==> config.mk <==
export PLATFORM = asap7
export DESIGN_NAME = alu_arbiter
export DESIGN_NICKNAME = d
export VERILOG_FILES = /design/src/rtl/alu_arbiter.sv
export SDC_FILE = /design/constraint.sdc
export NUM_CORES = 1
export LEC_CHECK = 0
export BUFFER_PORTS_ARGS = -buffer_cell BUFx2_ASAP7_75t_R
export CAP_MARGIN = 5
export CORE_MARGIN = 1
export CORE_UTILIZATION = 30
export CORNER = WC
export DETAILED_ROUTE_END_ITERATION = 10
export GPL_TIMING_DRIVEN = 0
export PLACE_DENSITY_LB_ADDON = 0.1
export SLEW_MARGIN = 15
export SYNTH_ARGS = -nofsm -noshare
export SYNTH_HDL_FRONTEND = slang
export SYNTH_SLANG_ARGS = --single-unit
==> constraint.sdc <==
# times in ps, capacitances in fF
create_clock -name clk -period 390 [get_ports clk]
set_clock_uncertainty 10 [all_clocks]
set_input_delay 19.5 -clock clk [delete_from_list [all_inputs] [get_ports clk]]
set_output_delay 19.5 -clock clk [all_outputs]
set_load 3 [all_outputs]
==> src/rtl/alu_arbiter.sv <==
// alu_arbiter: shares one 8-bit ALU between two requesters. Each operation is
// sequenced as load, execute, capture, and the result returns with a one-cycle ack.
module alu_arbiter #(
  parameter int EXEC_CYCLES = 2
) (
  input  logic       clk,
  input  logic       rst,
  input  logic       req0,
  input  logic       req1,
  input  logic [2:0] op0,
  input  logic [2:0] op1,
  input  logic [7:0] a0,
  input  logic [7:0] b0,
  input  logic [7:0] a1,
  input  logic [7:0] b1,
  output logic       ack0,
  output logic       ack1,
  output logic [7:0] result,
  output logic       err,
  output logic       busy,
  output logic [2:0] alu_in_sel,
  output logic [7:0] alu_num1,
  output logic [7:0] alu_num2,
  output logic [6:0] alu_out_sel,
  input  logic [7:0] alu_result
);

  typedef enum logic [2:0] {
    S_CLR  = 3'd0,
    S_IDLE = 3'd1,
    S_LOAD = 3'd2,
    S_EXEC = 3'd3,
    S_DONE = 3'd4
  } state_t;

  localparam logic [2:0] SEL_PERSIST = 3'b100;
  localparam logic [2:0] SEL_LOAD    = 3'b010;
  localparam logic [2:0] SEL_RESET   = 3'b001;
  localparam logic [2:0] OP_ILLEGAL  = 3'd7;
  localparam logic [3:0] CNT_INIT    = 4'(EXEC_CYCLES - 1);

  // Op code 0 maps to the most significant out_sel bit.
  function automatic logic [6:0] op_decode(input logic [2:0] op);
    case (op)
      3'd0:    op_decode = 7'b1000000;
      3'd1:    op_decode = 7'b0100000;
      3'd2:    op_decode = 7'b0010000;
      3'd3:    op_decode = 7'b0001000;
      3'd4:    op_decode = 7'b0000100;
      3'd5:    op_decode = 7'b0000010;
      3'd6:    op_decode = 7'b0000001;
      default: op_decode = 7'b0000000;
    endcase
  endfunction

  state_t     state_q;
  logic       ack0_q;
  logic       ack1_q;
  logic       err_q;
  logic       busy_q;
  logic       last_q;
  logic       owner_q;
  logic [7:0] result_q;
  logic [7:0] num1_q;
  logic [7:0] num2_q;
  logic [2:0] in_sel_q;
  logic [6:0] out_sel_q;
  logic [3:0] cnt_q;

  logic       grant1_d;
  logic [2:0] win_op_d;
  logic [7:0] win_a_d;
  logic [7:0] win_b_d;

  // Round-robin winner selection and mux of the winner's op and operands.
  always_comb begin
    grant1_d = 1'b0;
    if (req0 && req1) begin
      grant1_d = ~last_q;
    end else begin
      grant1_d = req1;
    end
    if (grant1_d) begin
      win_op_d = op1;
      win_a_d  = a1;
      win_b_d  = b1;
    end else begin
      win_op_d = op0;
      win_a_d  = a0;
      win_b_d  = b0;
    end
  end

  // Sequencer: state, round-robin bookkeeping and every registered output.
  always_ff @(posedge clk or posedge rst) begin
    if (rst) begin
      state_q   <= S_CLR;
      ack0_q    <= 1'b0;
      ack1_q    <= 1'b0;
      err_q     <= 1'b0;
      busy_q    <= 1'b1;
      result_q  <= 8'd0;
      in_sel_q  <= SEL_RESET;
      out_sel_q <= 7'd0;
      num1_q    <= 8'd0;
      num2_q    <= 8'd0;
      last_q    <= 1'b1;
      owner_q   <= 1'b0;
      cnt_q     <= 4'd0;
    end else begin
      ack0_q <= 1'b0;
      ack1_q <= 1'b0;
      err_q  <= 1'b0;
      case (state_q)
        S_CLR: begin
          state_q   <= S_IDLE;
          in_sel_q  <= SEL_PERSIST;
          out_sel_q <= 7'd0;
          busy_q    <= 1'b0;
        end
        S_IDLE: begin
          if (req0 || req1) begin
            owner_q <= grant1_d;
            busy_q  <= 1'b1;
            if (win_op_d == OP_ILLEGAL) begin
              // Illegal op bypasses the ALU entirely; operands stay as they were.
              state_q  <= S_DONE;
              result_q <= 8'd0;
              err_q    <= 1'b1;
              last_q   <= grant1_d;
              ack0_q   <= ~grant1_d;
              ack1_q   <= grant1_d;
            end else begin
              state_q   <= S_LOAD;
              in_sel_q  <= SEL_LOAD;
              num1_q    <= win_a_d;
              num2_q    <= win_b_d;
              out_sel_q <= op_decode(win_op_d);
            end
          end else begin
            busy_q <= 1'b0;
          end
        end
        S_LOAD: begin
          state_q  <= S_EXEC;
          in_sel_q <= SEL_PERSIST;
          cnt_q    <= CNT_INIT;
        end
        S_EXEC: begin
          if (cnt_q == 4'd0) begin
            state_q   <= S_DONE;
            result_q  <= alu_result;
            out_sel_q <= 7'd0;
            last_q    <= owner_q;
            ack0_q    <= ~owner_q;
            ack1_q    <= owner_q;
          end else begin
            cnt_q <= cnt_q - 4'd1;
          end
        end
        S_DONE: begin
          state_q <= S_IDLE;
          busy_q  <= 1'b0;
        end
        default: begin
          state_q   <= S_CLR;
          in_sel_q  <= SEL_RESET;
          out_sel_q <= 7'd0;
          busy_q    <= 1'b1;
        end
      endcase
    end
  end

  assign ack0        = ack0_q;
  assign ack1        = ack1_q;
  assign result      = result_q;
  assign err         = err_q;
  assign busy        = busy_q;
  assign alu_in_sel  = in_sel_q;
  assign alu_num1    = num1_q;
  assign alu_num2    = num2_q;
  assign alu_out_sel = out_sel_q;

endmodule

== Word-level counts from Yosys, hierarchy flattened ==
Index checks and enable logic that the tools add are counted.

* Register bits after elaboration: 47
* Logic and storage cells: 94
* Bits of input ports: 50

* Muxes and demuxes: 39
* Add/sub/neg operators: 1
* Reduce and logical (&&, ||, !) cells: 19
* Bitwise logic cells: 6
* Equal/unequal tests: 16

{| class="wikitable"
|+ Operators with widths
! cell !! count
|-
| case mux 7 bit (7 select lines) || 1
|-
| 2-to-1 mux 8 bit || 5
|-
| 2-to-1 mux 7 bit || 3
|-
| case mux 7 bit (3 select lines) || 1
|-
| 2-to-1 mux 3 bit || 6
|-
| case mux 8 bit (2 select lines) || 1
|-
| equality test 3 bit (second input constant) || 5
|-
| 2-to-1 mux 1 bit || 14
|-
| equality test 3 x 2 -> 1 bit (second input constant) || 4
|-
| case mux 3 bit (4 select lines) || 1
|-
| inequality test 2 bit (second input constant) || 5
|-
| OR reduction 2 bit || 5
|-
| case mux 3 bit (3 select lines) || 1
|-
| case mux 4 bit (2 select lines) || 1
|-
| AND reduction 4 bit || 2
|-
| equality test 3 x 1 -> 1 bit (second input constant) || 2
|-
| zero test 3 bit || 2
|-
| inverter 1 bit || 6
|-
| case mux 1 bit (2 select lines) || 3
|-
| AND reduction 2 bit || 3
|-
| AND reduction 3 bit || 2
|-
| zero test 4 bit || 1
|-
| 2-to-1 mux 4 bit || 1
|-
| nonzero test 2 bit || 2
|-
| other kinds (4) || 4
|}

== Depth between registers and ports, before layout ==
Gate-level depths: netlist (run 1).

* Word-level depth: 8
* Mapped depth: 7
* Gate-level depth less buffers: 5

== Worst setup path before layout (run 1) ==
Ideal clock, no wire load.

* Path kind: reg2reg
* Start point: register cnt_q[0]
* End point: register result_q[0] (netlist: result[0])
* Arrival: 398.8 ps
* Setup time: 33.0 ps
* Cell stages (with the launch flop): 7
* Setup slack: -51.7 ps
* Cell sequence: DFFASRHQNx1 > AND4x2 > OR4x1 > OAI21x1 > AO31x2 > AO32x1 > BUFx3

* Cells in the longest elaborated chain, start to end: 3

{| class="wikitable"
|+ Ends and longest elaborated chain
! element !! RTL line !! text
|-
| from (decl) || 68 || <nowiki>logic [3:0] cnt_q;</nowiki>
|-
| from (signal assigned) || 158 || <nowiki>cnt_q <= cnt_q - 4'd1;</nowiki>
|-
| zero test 4 bit || 150 || <nowiki>if (cnt_q == 4'd0) begin</nowiki>
|-
| inequality test 2 bit (no source line) || n/a ||
|-
| AND reduction 4 bit (no source line) || n/a ||
|-
| to (signal assigned) || 152 || <nowiki>result_q <= alu_result;</nowiki>
|-
| to (decl) || 63 || <nowiki>logic [7:0] result_q;</nowiki>
|}

Every way passes these cells.
A chain may end at the register's enable or synchronous reset.

== Worst setup path after layout (run 1) ==
* Start point: register state_q[2]
* End point: register num2_q[5] (netlist: alu_num2[5])

* Cells in the longest elaborated chain, start to end: 2

{| class="wikitable"
|+ Ends and longest elaborated chain
! element !! RTL line !! text
|-
| from (decl) || 56 || <nowiki>state_t state_q;</nowiki>
|-
| from (signal assigned) || 97 || <nowiki>state_q <= S_CLR;</nowiki>
|-
| from (signal assigned) || 116 || <nowiki>state_q <= S_IDLE;</nowiki>
|-
| from (signal assigned) || 127 || <nowiki>state_q <= S_DONE;</nowiki>
|-
| equality test 3 x 1 -> 1 bit || 114 || <nowiki>case (state_q)</nowiki>
|-
| AND reduction 3 bit (no source line) || n/a ||
|-
| to (signal assigned) || 137 || <nowiki>num2_q <= win_b_d;</nowiki>
|-
| to (decl) || 65 || <nowiki>logic [7:0] num2_q;</nowiki>
|}

Every way passes these cells.

==> metrics.cfg, run 1 <==
[floorplan]
pin_count=88
core_area_um2=125
std_cell_rows=41
fp.dieW_um=13.4
die_y_um=13.4
start_util=0.310
die-area_um2=179

[yosys]
synthXorXnorAreaFrac=0
synth_comb_area_leader=compound AO/OA/AOI/OAI gates
synth_compound_area_frac=0.261
yosysSeqAreaShare=0.460
yosysWarnings=1
synth_top_flop_cell=DFFASRHQNx1
async_flop_share=1.00
synth-simple-area-share=0.143
synth_cells=283
synth.lib_cells_used.distinct=32
syn_area_um2=38.8
avgSynthCellArea_um2=0.137
synthAdderAreaFrac=0
synth_seq_cells=47

[sta]
clock.fmax_mhz=2520
slew_headroom=0.690
setup_slack_ps=-6.19
post-route-period-util=1.02
finalHoldViolCount=0
slew_viol_final=0
worst_pin_slew_ps=99.1
setup_tns_ps=-95.9
min_period_ps=396
rsz0062_at_grt=true
setup-violations-final=22

[placed_design]
hpwl_um=670
port_buffers=87
gp_congestion=0.502
place_area_um2=50.2

[status]
outcome=finished with violations
violations=setup timing

[global_routing]
grt_start_max_net_pins=21
grt_pass1_wl_um=1580
grt_pass1_vias=3328
grt_overflow=0
grt_use_total=0.0693

[route]
drcViolationCount=0
wl_per_cell_um=1.64
wirelength_um=996
viasPerCell=5.67
antenna_left=0
firstDrtPassIters=3
drtIter0Drc=48
vias=3433

[worst_hold_path]
min_from=a1[1]
hold_depth=5
whs_endpoint=alu_num1[1]
min_path_type=in -> reg

[cts]
htreeDepth=2
clk_pin_slew_ps=41
numClockSinks=47
clk-insertion-delay-late_ps=85
clock_path_buffers=2
cts_buffers=5
cts_tree=built
cts_root_buf=BUFx4

[final_layout]
fin_nets=573
drive_gt1_frac=0.523
areaGrowthSynthToFinish_pct=53.9
n_fill_cell=680
final_area_um2=59.6
n_antenna_cell=0

[run]
drv_cap=0

[critical_path]
arrival_ps=441
r2r-end=alu_num2[5]
startpoint_type=register
endpoint_kind=register
r2r_slack_ps=-6
critical_path_required_ps=435
setup.worst_path.class=reg -> reg
worst-path-max-fanout=6
rr_startpoint=state_q[2]
rr_worst_depth=7

[power_and_ir_drop]
max-vdd-ir-drop_mv=4.40
p_leak_nw=638
power-per-cell-area_mw_per_mm2=11300

## final cells by class
type                            count  area, µm²  share of cell area
Sequential cell                    47       17.8               0.299
Multi-Input combinational cell    146       16.2               0.272
Timing Repair Buffer              197       15.7               0.264
Inverter                           66       3.08              0.0516
Tap cell                           82       2.39              0.0401
Tie cell                           47       2.06              0.0345
Buffer                             13       1.63              0.0274
Clock buffer                        6      0.583             0.00978
Clock inverter                      2      0.146             0.00244
## cells in the final DEF (no fill, tap or decap), types with 2 or more instances in the layout
master       count
OA21x2           8
BUFx12f          3
OR4x1            2
NAND2x1         20
NAND2x2          3
AO31x2           2
OAI21x1          3
AOI22x1          3
AND2x4           2
AND2x2           5
BUFx4            5
OAI22x1          3
DFFASRHQNx1     47
AO32x1          13
OR2x2            5
INVx2            4
INVx3            3
AND3x1           9
OA211x2         20
TIEHIx1         47
AOI21x1         21
BUFx2          177
INVx1           60
OR3x1            9
AO21x1           6
BUFx3           15
BUFx6f          13
BUFx10           2
AOI211x1         4
NOR2x1           2
## repair_timing
| action | 4_1_cts | 5_1_grt |
|---|---|---|
| endpoints found under the hold margin | 58 | 1 |
| cloned | 3 | 0 |
| setup buffers | 45 | 5 |
| pin swaps | 24 | 19 |
| hold buffers | 56 | 1 |
| endpoints found under the setup margin | 35 | 32 |
| gates resized for setup | 24 | 5 |
## worst max-delay path: stages (launching register included)
cell and delay [ps]:
DFFASRHQNx1 99, BUFx10 48, NAND2x2 19, OR3x1 30, AOI211x1 29, BUFx3 50
OA211x2 60, AOI21x1 20
## worst max-delay path by stage
stage | startpoint | to | slack (ps) | depth (start not counted)
global route | state_q[2] | alu_num2[2] | -21 | 7
CTS | last_q | alu_num1[3] | -13 | 5
detailed placement | cnt_q[0] | result[3] | -90 | 6
finish | state_q[2] | alu_num2[5] | -6 | 7
floorplan | cnt_q[0] | result[0] | -49 | 6
global placement | cnt_q[0] | result[1] | -89 | 6
## registers in the layout, indices dropped and copies added, names as in the netlist
name and cells:
owner_q 1, last_q 1, alu_num2 8, cnt_q 4, err 1, busy 1, alu_in_sel 3, ack1 1
state_q 3, result 8, alu_out_sel 7, ack0 1, alu_num1 8
## metrics by stage
stage          std cells  utilization  hold WS, ps  setup slack, ps  power [W]
2_1_floorplan        329            -         39.3            -48.9   0.000459
3_3_place_gp         498        0.398         72.2            -89.5   0.000539
3_5_place_dp         500        0.402         34.3            -89.8   0.000541
4_1_cts              600        0.471        0.769            -13.4   0.000664
5_1_grt              606        0.477        0.501            -21.3   0.000700
6_report             606        0.477         3.87            -6.19   0.000672
## layer usage
metal	wire length [µm]	global-route usage	vias to the layer above	share of wire
M7	0	0	-	0
M6	0	0	0	0
M5	53	0.0281	0	0.053
M4	54	0.0170	54	0.054
M3	484	0.142	160	0.49
M2	404	0.152	1857	0.41
M1	-	-	1362	-
## synthesized netlist by cell type, types with 2 or more instances
cell         instances  area, µm²
NOR2x1               3      0.262
AO21x1               7      0.612
OR3x1                9      0.787
BUFx2                8      0.583
AND2x2               6      0.525
OAI22x1              3      0.437
AOI22x1              3      0.437
AOI21x1             21       2.45
AO32x1              13       1.52
OA211x2             20       2.33
BUFx4f               2      0.233
INVx1               64       2.80
OR2x2                6      0.525
OAI21x1              3      0.350
NAND2x1             22       1.92
DFFASRHQNx1         47       17.8
AOI211x1             4      0.700
BUFx3               12       1.05
OR4x1                2      0.204
AND3x1               9      0.787
OA21x2               8      0.816
## kinds of logic after synthesis
family          count (synthesis)
compound gates                 84
buf+inv                        90
simple gates                   61
flops                          47
other cells                     1
## power by group
group          total [W]  switching, W  internal (W)
Clock          0.0000592     0.0000373     0.0000219
Combinational   0.000417      0.000206      0.000210
Sequential      0.000195     0.0000273      0.000168
Total           0.000672      0.000271      0.000400
(Power assumes the default switching activity.)
==> run 2, diff against run 1 <==
- CORE_UTILIZATION: 30 -> 48
==> metrics.cfg, run 2 (same netlist as run 1, synthesis figures left out) <==
[status]
outcome=finished with violations
violations=setup timing

[sta]
hold_ws_ps=5.46
post-route-period-util=1.05
worst_pin_slew_ps=84.6
finalHoldViolCount=0
clock.fmax_mhz=2440
setup-violations-final=23
rsz0062_at_grt=true
slew_viol_final=0
slew_headroom=0.736
setup_slack_ps=-19.8
min_period_ps=410

[final_layout]
layout_commonest_cell=BUFx2
drive_gt1_frac=0.549
layout_common_cells=BUFx2, INVx1, DFFASRHQNx1, TIEHIx1, AOI21x1
fin_nets=606
areaGrowthSynthToFinish_pct=57.4
n_antenna_cell=0
final_area_um2=61.0

[route]
drcViolationCount=0
viasPerCell=5.88
vias=3651
antenna_left=0
drtIter0Drc=100
firstDrtPassIters=4
wirelength_um=997
wl_per_cell_um=1.61

[critical_path]
setup.worst_path.class=reg -> reg
r2r_slack_ps=-20
slowest_stage=DFFASRHQNx1
endpoint_kind=register
cp_slowest_stage_delay_ps=117
rr_worst_depth=7
arrival_ps=457
startpoint_type=register
cp_cell_sequence=BUFx3 > BUFx6f > OR3x1 > BUFx3 > OR2x6 > BUFx12f > AOI21x1
crit_top_cell=BUFx3
worst-path-max-fanout=10
rr_startpoint=state_q[0]
r2r-end=alu_num2[1]
critical_path_required_ps=437

[power_and_ir_drop]
p_leak_nw=651
finalPower_w=0.000658
power-per-cell-area_mw_per_mm2=10800
internal-power_w=0.000389
pwr-share-clk=0.085
p_comb_frac=0.616
p_sw_frac=0.408
max-vdd-ir-drop_mv=3.14
seq_power_share=0.298
p_switching_w=0.000268

[global_routing]
grt_start_max_net_pins=25
grt_most_used_layer=M3
grt_pass1_vias=3528
grtUsagem2=0.205
grt_pass1_wl_um=1570
grt_use_m3=0.222
grt_overflow=0
grt_use_total=0.0998
m4_usage=0.0261

[placed_design]
place_area_um2=49.7
hpwl_um=645
port_buffers=87
gp_congestion=0.559

[cts]
cts_buffers=5
cts_root_buf=BUFx2
htreeDepth=2
clock_path_buffers=2
clk_pin_slew_ps=67
numClockSinks=47
cts_tree=built
clk-insertion-delay-late_ps=84

[worst_hold_path]
whs_endpoint=alu_out_sel[2]
hold_depth=4
min_path_type=in -> reg
min_from=op0[1]

[floorplan]
die-area_um2=121
fp.dieW_um=11.0
pin_count=88
core_area_um2=77.0
die_y_um=11.0
std_cell_rows=32
start_util=0.503

[run]
drv_cap=0

==> run 2: power by group through the flow <==
stage | combinational, W | clock, W | sequential [W]
floorplan | 0.000261 | 0 | 0.000198
global placement | 0.000332 | 0 | 0.000201
detailed placement | 0.000337 | 0 | 0.000201
CTS | 0.000382 | 0.0000574 | 0.000196
global route | 0.000423 | 0.0000596 | 0.000199
finish | 0.000405 | 0.0000562 | 0.000196
==> run 2: area by class of cell <==
type | instances | area [µm²]
Clock inverter | 1 | 0.102
Sequential cell | 47 | 17.8
Multi-Input combinational cell | 146 | 16.2
Inverter | 66 | 3.00
Buffer | 12 | 1.66
Timing Repair Buffer | 231 | 17.7
Tie cell | 47 | 2.06
Tap cell | 64 | 1.87
Clock buffer | 7 | 0.612
Fill cell | 379 | 16.0
==> run 2: critical path: cells and delay by family (launching register included) <==
| family | cells | cell delay, ps |
|---|---|---|
| buffers and inverters | 4 | 138 |
| AND/OR/NAND/NOR | 2 | 94 |
| flip-flops | 1 | 117 |
| AO/OA/AOI/OAI | 1 | 20 |
==> run 2: worst max-delay path by stage <==
stage | slack [ps] | end | start
final | -20 | alu_num2[1] | state_q[0]
after global routing | -26 | alu_num2[2] | state_q[0]
after CTS | -24 | alu_num2[1] | last_q
after detailed placement | -83 | result[3] | cnt_q[0]
after global placement | -78 | result[2] | cnt_q[0]
after floorplan | -49 | result[0] | cnt_q[0]
==> run 2: timing repair <==
item	4_1_cts	5_1_grt
resized for setup	16	13
endpoints found under the setup margin	37	35
setup buffers	31	12
endpoints found under the hold margin	78	6
pin swaps	23	21
hold buffers	92	6
gates cloned	1	1
==> run 2: per-stage QoR <==
step                       util  worst slack [ps]  cells  TNS, ps
after CTS                 0.770             -24.1    603     -374
after global placement    0.639             -77.5    480    -1515
after global routing      0.792             -26.2    621     -529
final                     0.792             -19.8    621     -325
after detailed placement  0.646             -83.1    482    -1486
after floorplan               -             -48.9    329     -509
==> run 2: metal layers <==
metal	up-vias	wire length, µm
M1	1428	-
M2	1943	335
M3	226	530
M4	54	87
M5	0	43
M6	0	0
M7	-	0
==> run 3, diff against run 2 <==
- GPL_TIMING_DRIVEN: 0 -> default
==> metrics.cfg, run 3 (same netlist as run 1, synthesis figures left out) <==
[final_layout]
layout_commonest_cell=BUFx2
areaGrowthSynthToFinish_pct=49.2
post-route-util=0.751
drive_gt1_frac=0.522
n_antenna_cell=0
layout_common_cells=BUFx2, INVx1, DFFASRHQNx1, TIEHIx1
n_fill_cell=401
fin_nets=580

[power_and_ir_drop]
max-vdd-ir-drop_mv=2.99
power-per-cell-area_mw_per_mm2=10800
p_leak_nw=584

[route]
wl_m4_um=95
drcViolationCount=0
wl_m3_um=490
firstDrtPassIters=4
wl_per_cell_um=1.61
antenna_left=0
m2_length_um=322
wirelength_um=958
vias=3496
viasPerCell=5.88
drtIter0Drc=62

[critical_path]
rr_worst_depth=6
worst-path-max-fanout=8
cp-startpoint=state_q[1]
critical_path_required_ps=433
setup.worst_path.class=reg -> reg
arrival_ps=437
rr_startpoint=state_q[1]
startpoint_type=register
endpoint_kind=register

[global_routing]
grt_use_total=0.0972
grt_start_max_net_pins=27
grt_pass1_vias=3337
grt_overflow=0
grt_pass1_wl_um=1530

[floorplan]
start_util=0.503
std_cell_rows=32
die_y_um=11.0
pin_count=88
fp.dieW_um=11.0
core_area_um2=77.0
die-area_um2=121

[cts]
htreeDepth=2
clock_path_buffers=2
clk_pin_slew_ps=62
numClockSinks=47
cts_tree=built
clk-insertion-delay-late_ps=83
cts_root_buf=BUFx2
cts_buffers=5

[sta]
rsz0062_at_grt=true
setup_slack_ps=-3.79
slew_viol_final=0
slew_headroom=0.679
clock.fmax_mhz=2540
min_period_ps=394
post-route-period-util=1.01
worst_pin_slew_ps=103
hold_ws_ps=4.91
finalHoldViolCount=0
setup-violations-final=8

[status]
outcome=finished with violations
violations=setup timing

[run]
drv_cap=0

[worst_hold_path]
min_path_type=in -> reg
min_from=b0[4]
hold_depth=5

[placed_design]
hpwl_um=642
port_buffers=87
gp_congestion=0.572

## run 3: where the power goes
group	switching [W]	internal, W	leakage [nW]
logic	0.000193	0.000173	465
clock network	0.0000338	0.0000257	12.3
registers	0.0000282	0.000168	106
## run 3: worst paths after layout
| path | end | slack, ps |
|---|---|---|
| setup / recovery | alu_num2[2] | -4 |
| hold / removal | alu_num2[4] | 5 |
| setup reg to reg | alu_num2[2] | -4 |
| hold reg to reg | alu_num2[3] | 72 |
| max in group asynchronous | ack0 | 258 |
| min in group asynchronous | busy | 5 |
## run 3: final cells by class
class / instances / area [µm²] / share of cell area
multi-input combinational: 146 / 16.1 / 0.278
tie: 47 / 2.06 / 0.0356
inverter: 66 / 2.95 / 0.0509
sequential: 47 / 17.8 / 0.308
tap: 64 / 1.87 / 0.0323
clock buffer: 8 / 0.787 / 0.0136
timing repair buffer: 217 / 16.3 / 0.282
## run 3: per-layer routing
layer | vias to the layer above | global-route usage | part of all wire
M2 | 1830 | 0.206 | 0.34
M4 | 57 | 0.0268 | 0.099
M7 | - | 0 | 0.0010
M1 | 1376 | - | -
M6 | 2 | 0 | 0
M3 | 229 | 0.206 | 0.51
M5 | 2 | 0.0346 | 0.051
## run 3: through the flow
| stage | cell area (µm²) | setup TNS [ps] | instances | power [W] | worst slack (ps) |
|---|---|---|---|---|---|
| after detailed placement | 49.1 | -0.0193 | 484 | 0.000531 | -0.0193 |
| after global routing | 57.8 | -265 | 595 | 0.000647 | -16.0 |
| after CTS | 56.8 | -26.8 | 583 | 0.000614 | -4.52 |
| final | 57.8 | -20.0 | 595 | 0.000622 | -3.79 |
| after floorplan | 41.0 | -509 | 329 | 0.000459 | -48.9 |
| after global placement | 49.1 | 0 | 484 | 0.000528 | 2.73 |
## run 3: what timing repair did
item | CTS | global route
resized for setup | 3 | 3
setup buffers | 5 | 7
hold endpoints to repair | 48 | 6
cloned | 2 | 0
hold buffers | 84 | 6
pin swaps | 6 | 9
endpoints found under the setup margin | 24 | 33
## run 3: critical path, cell delays in order, from the launching register on
cell,delay [ps]
DFFASRHQNx1,116
NAND2x1,37
OR3x1,37
AOI211x1,30
BUFx3,52
OA211x2,59
AOI21x1,20
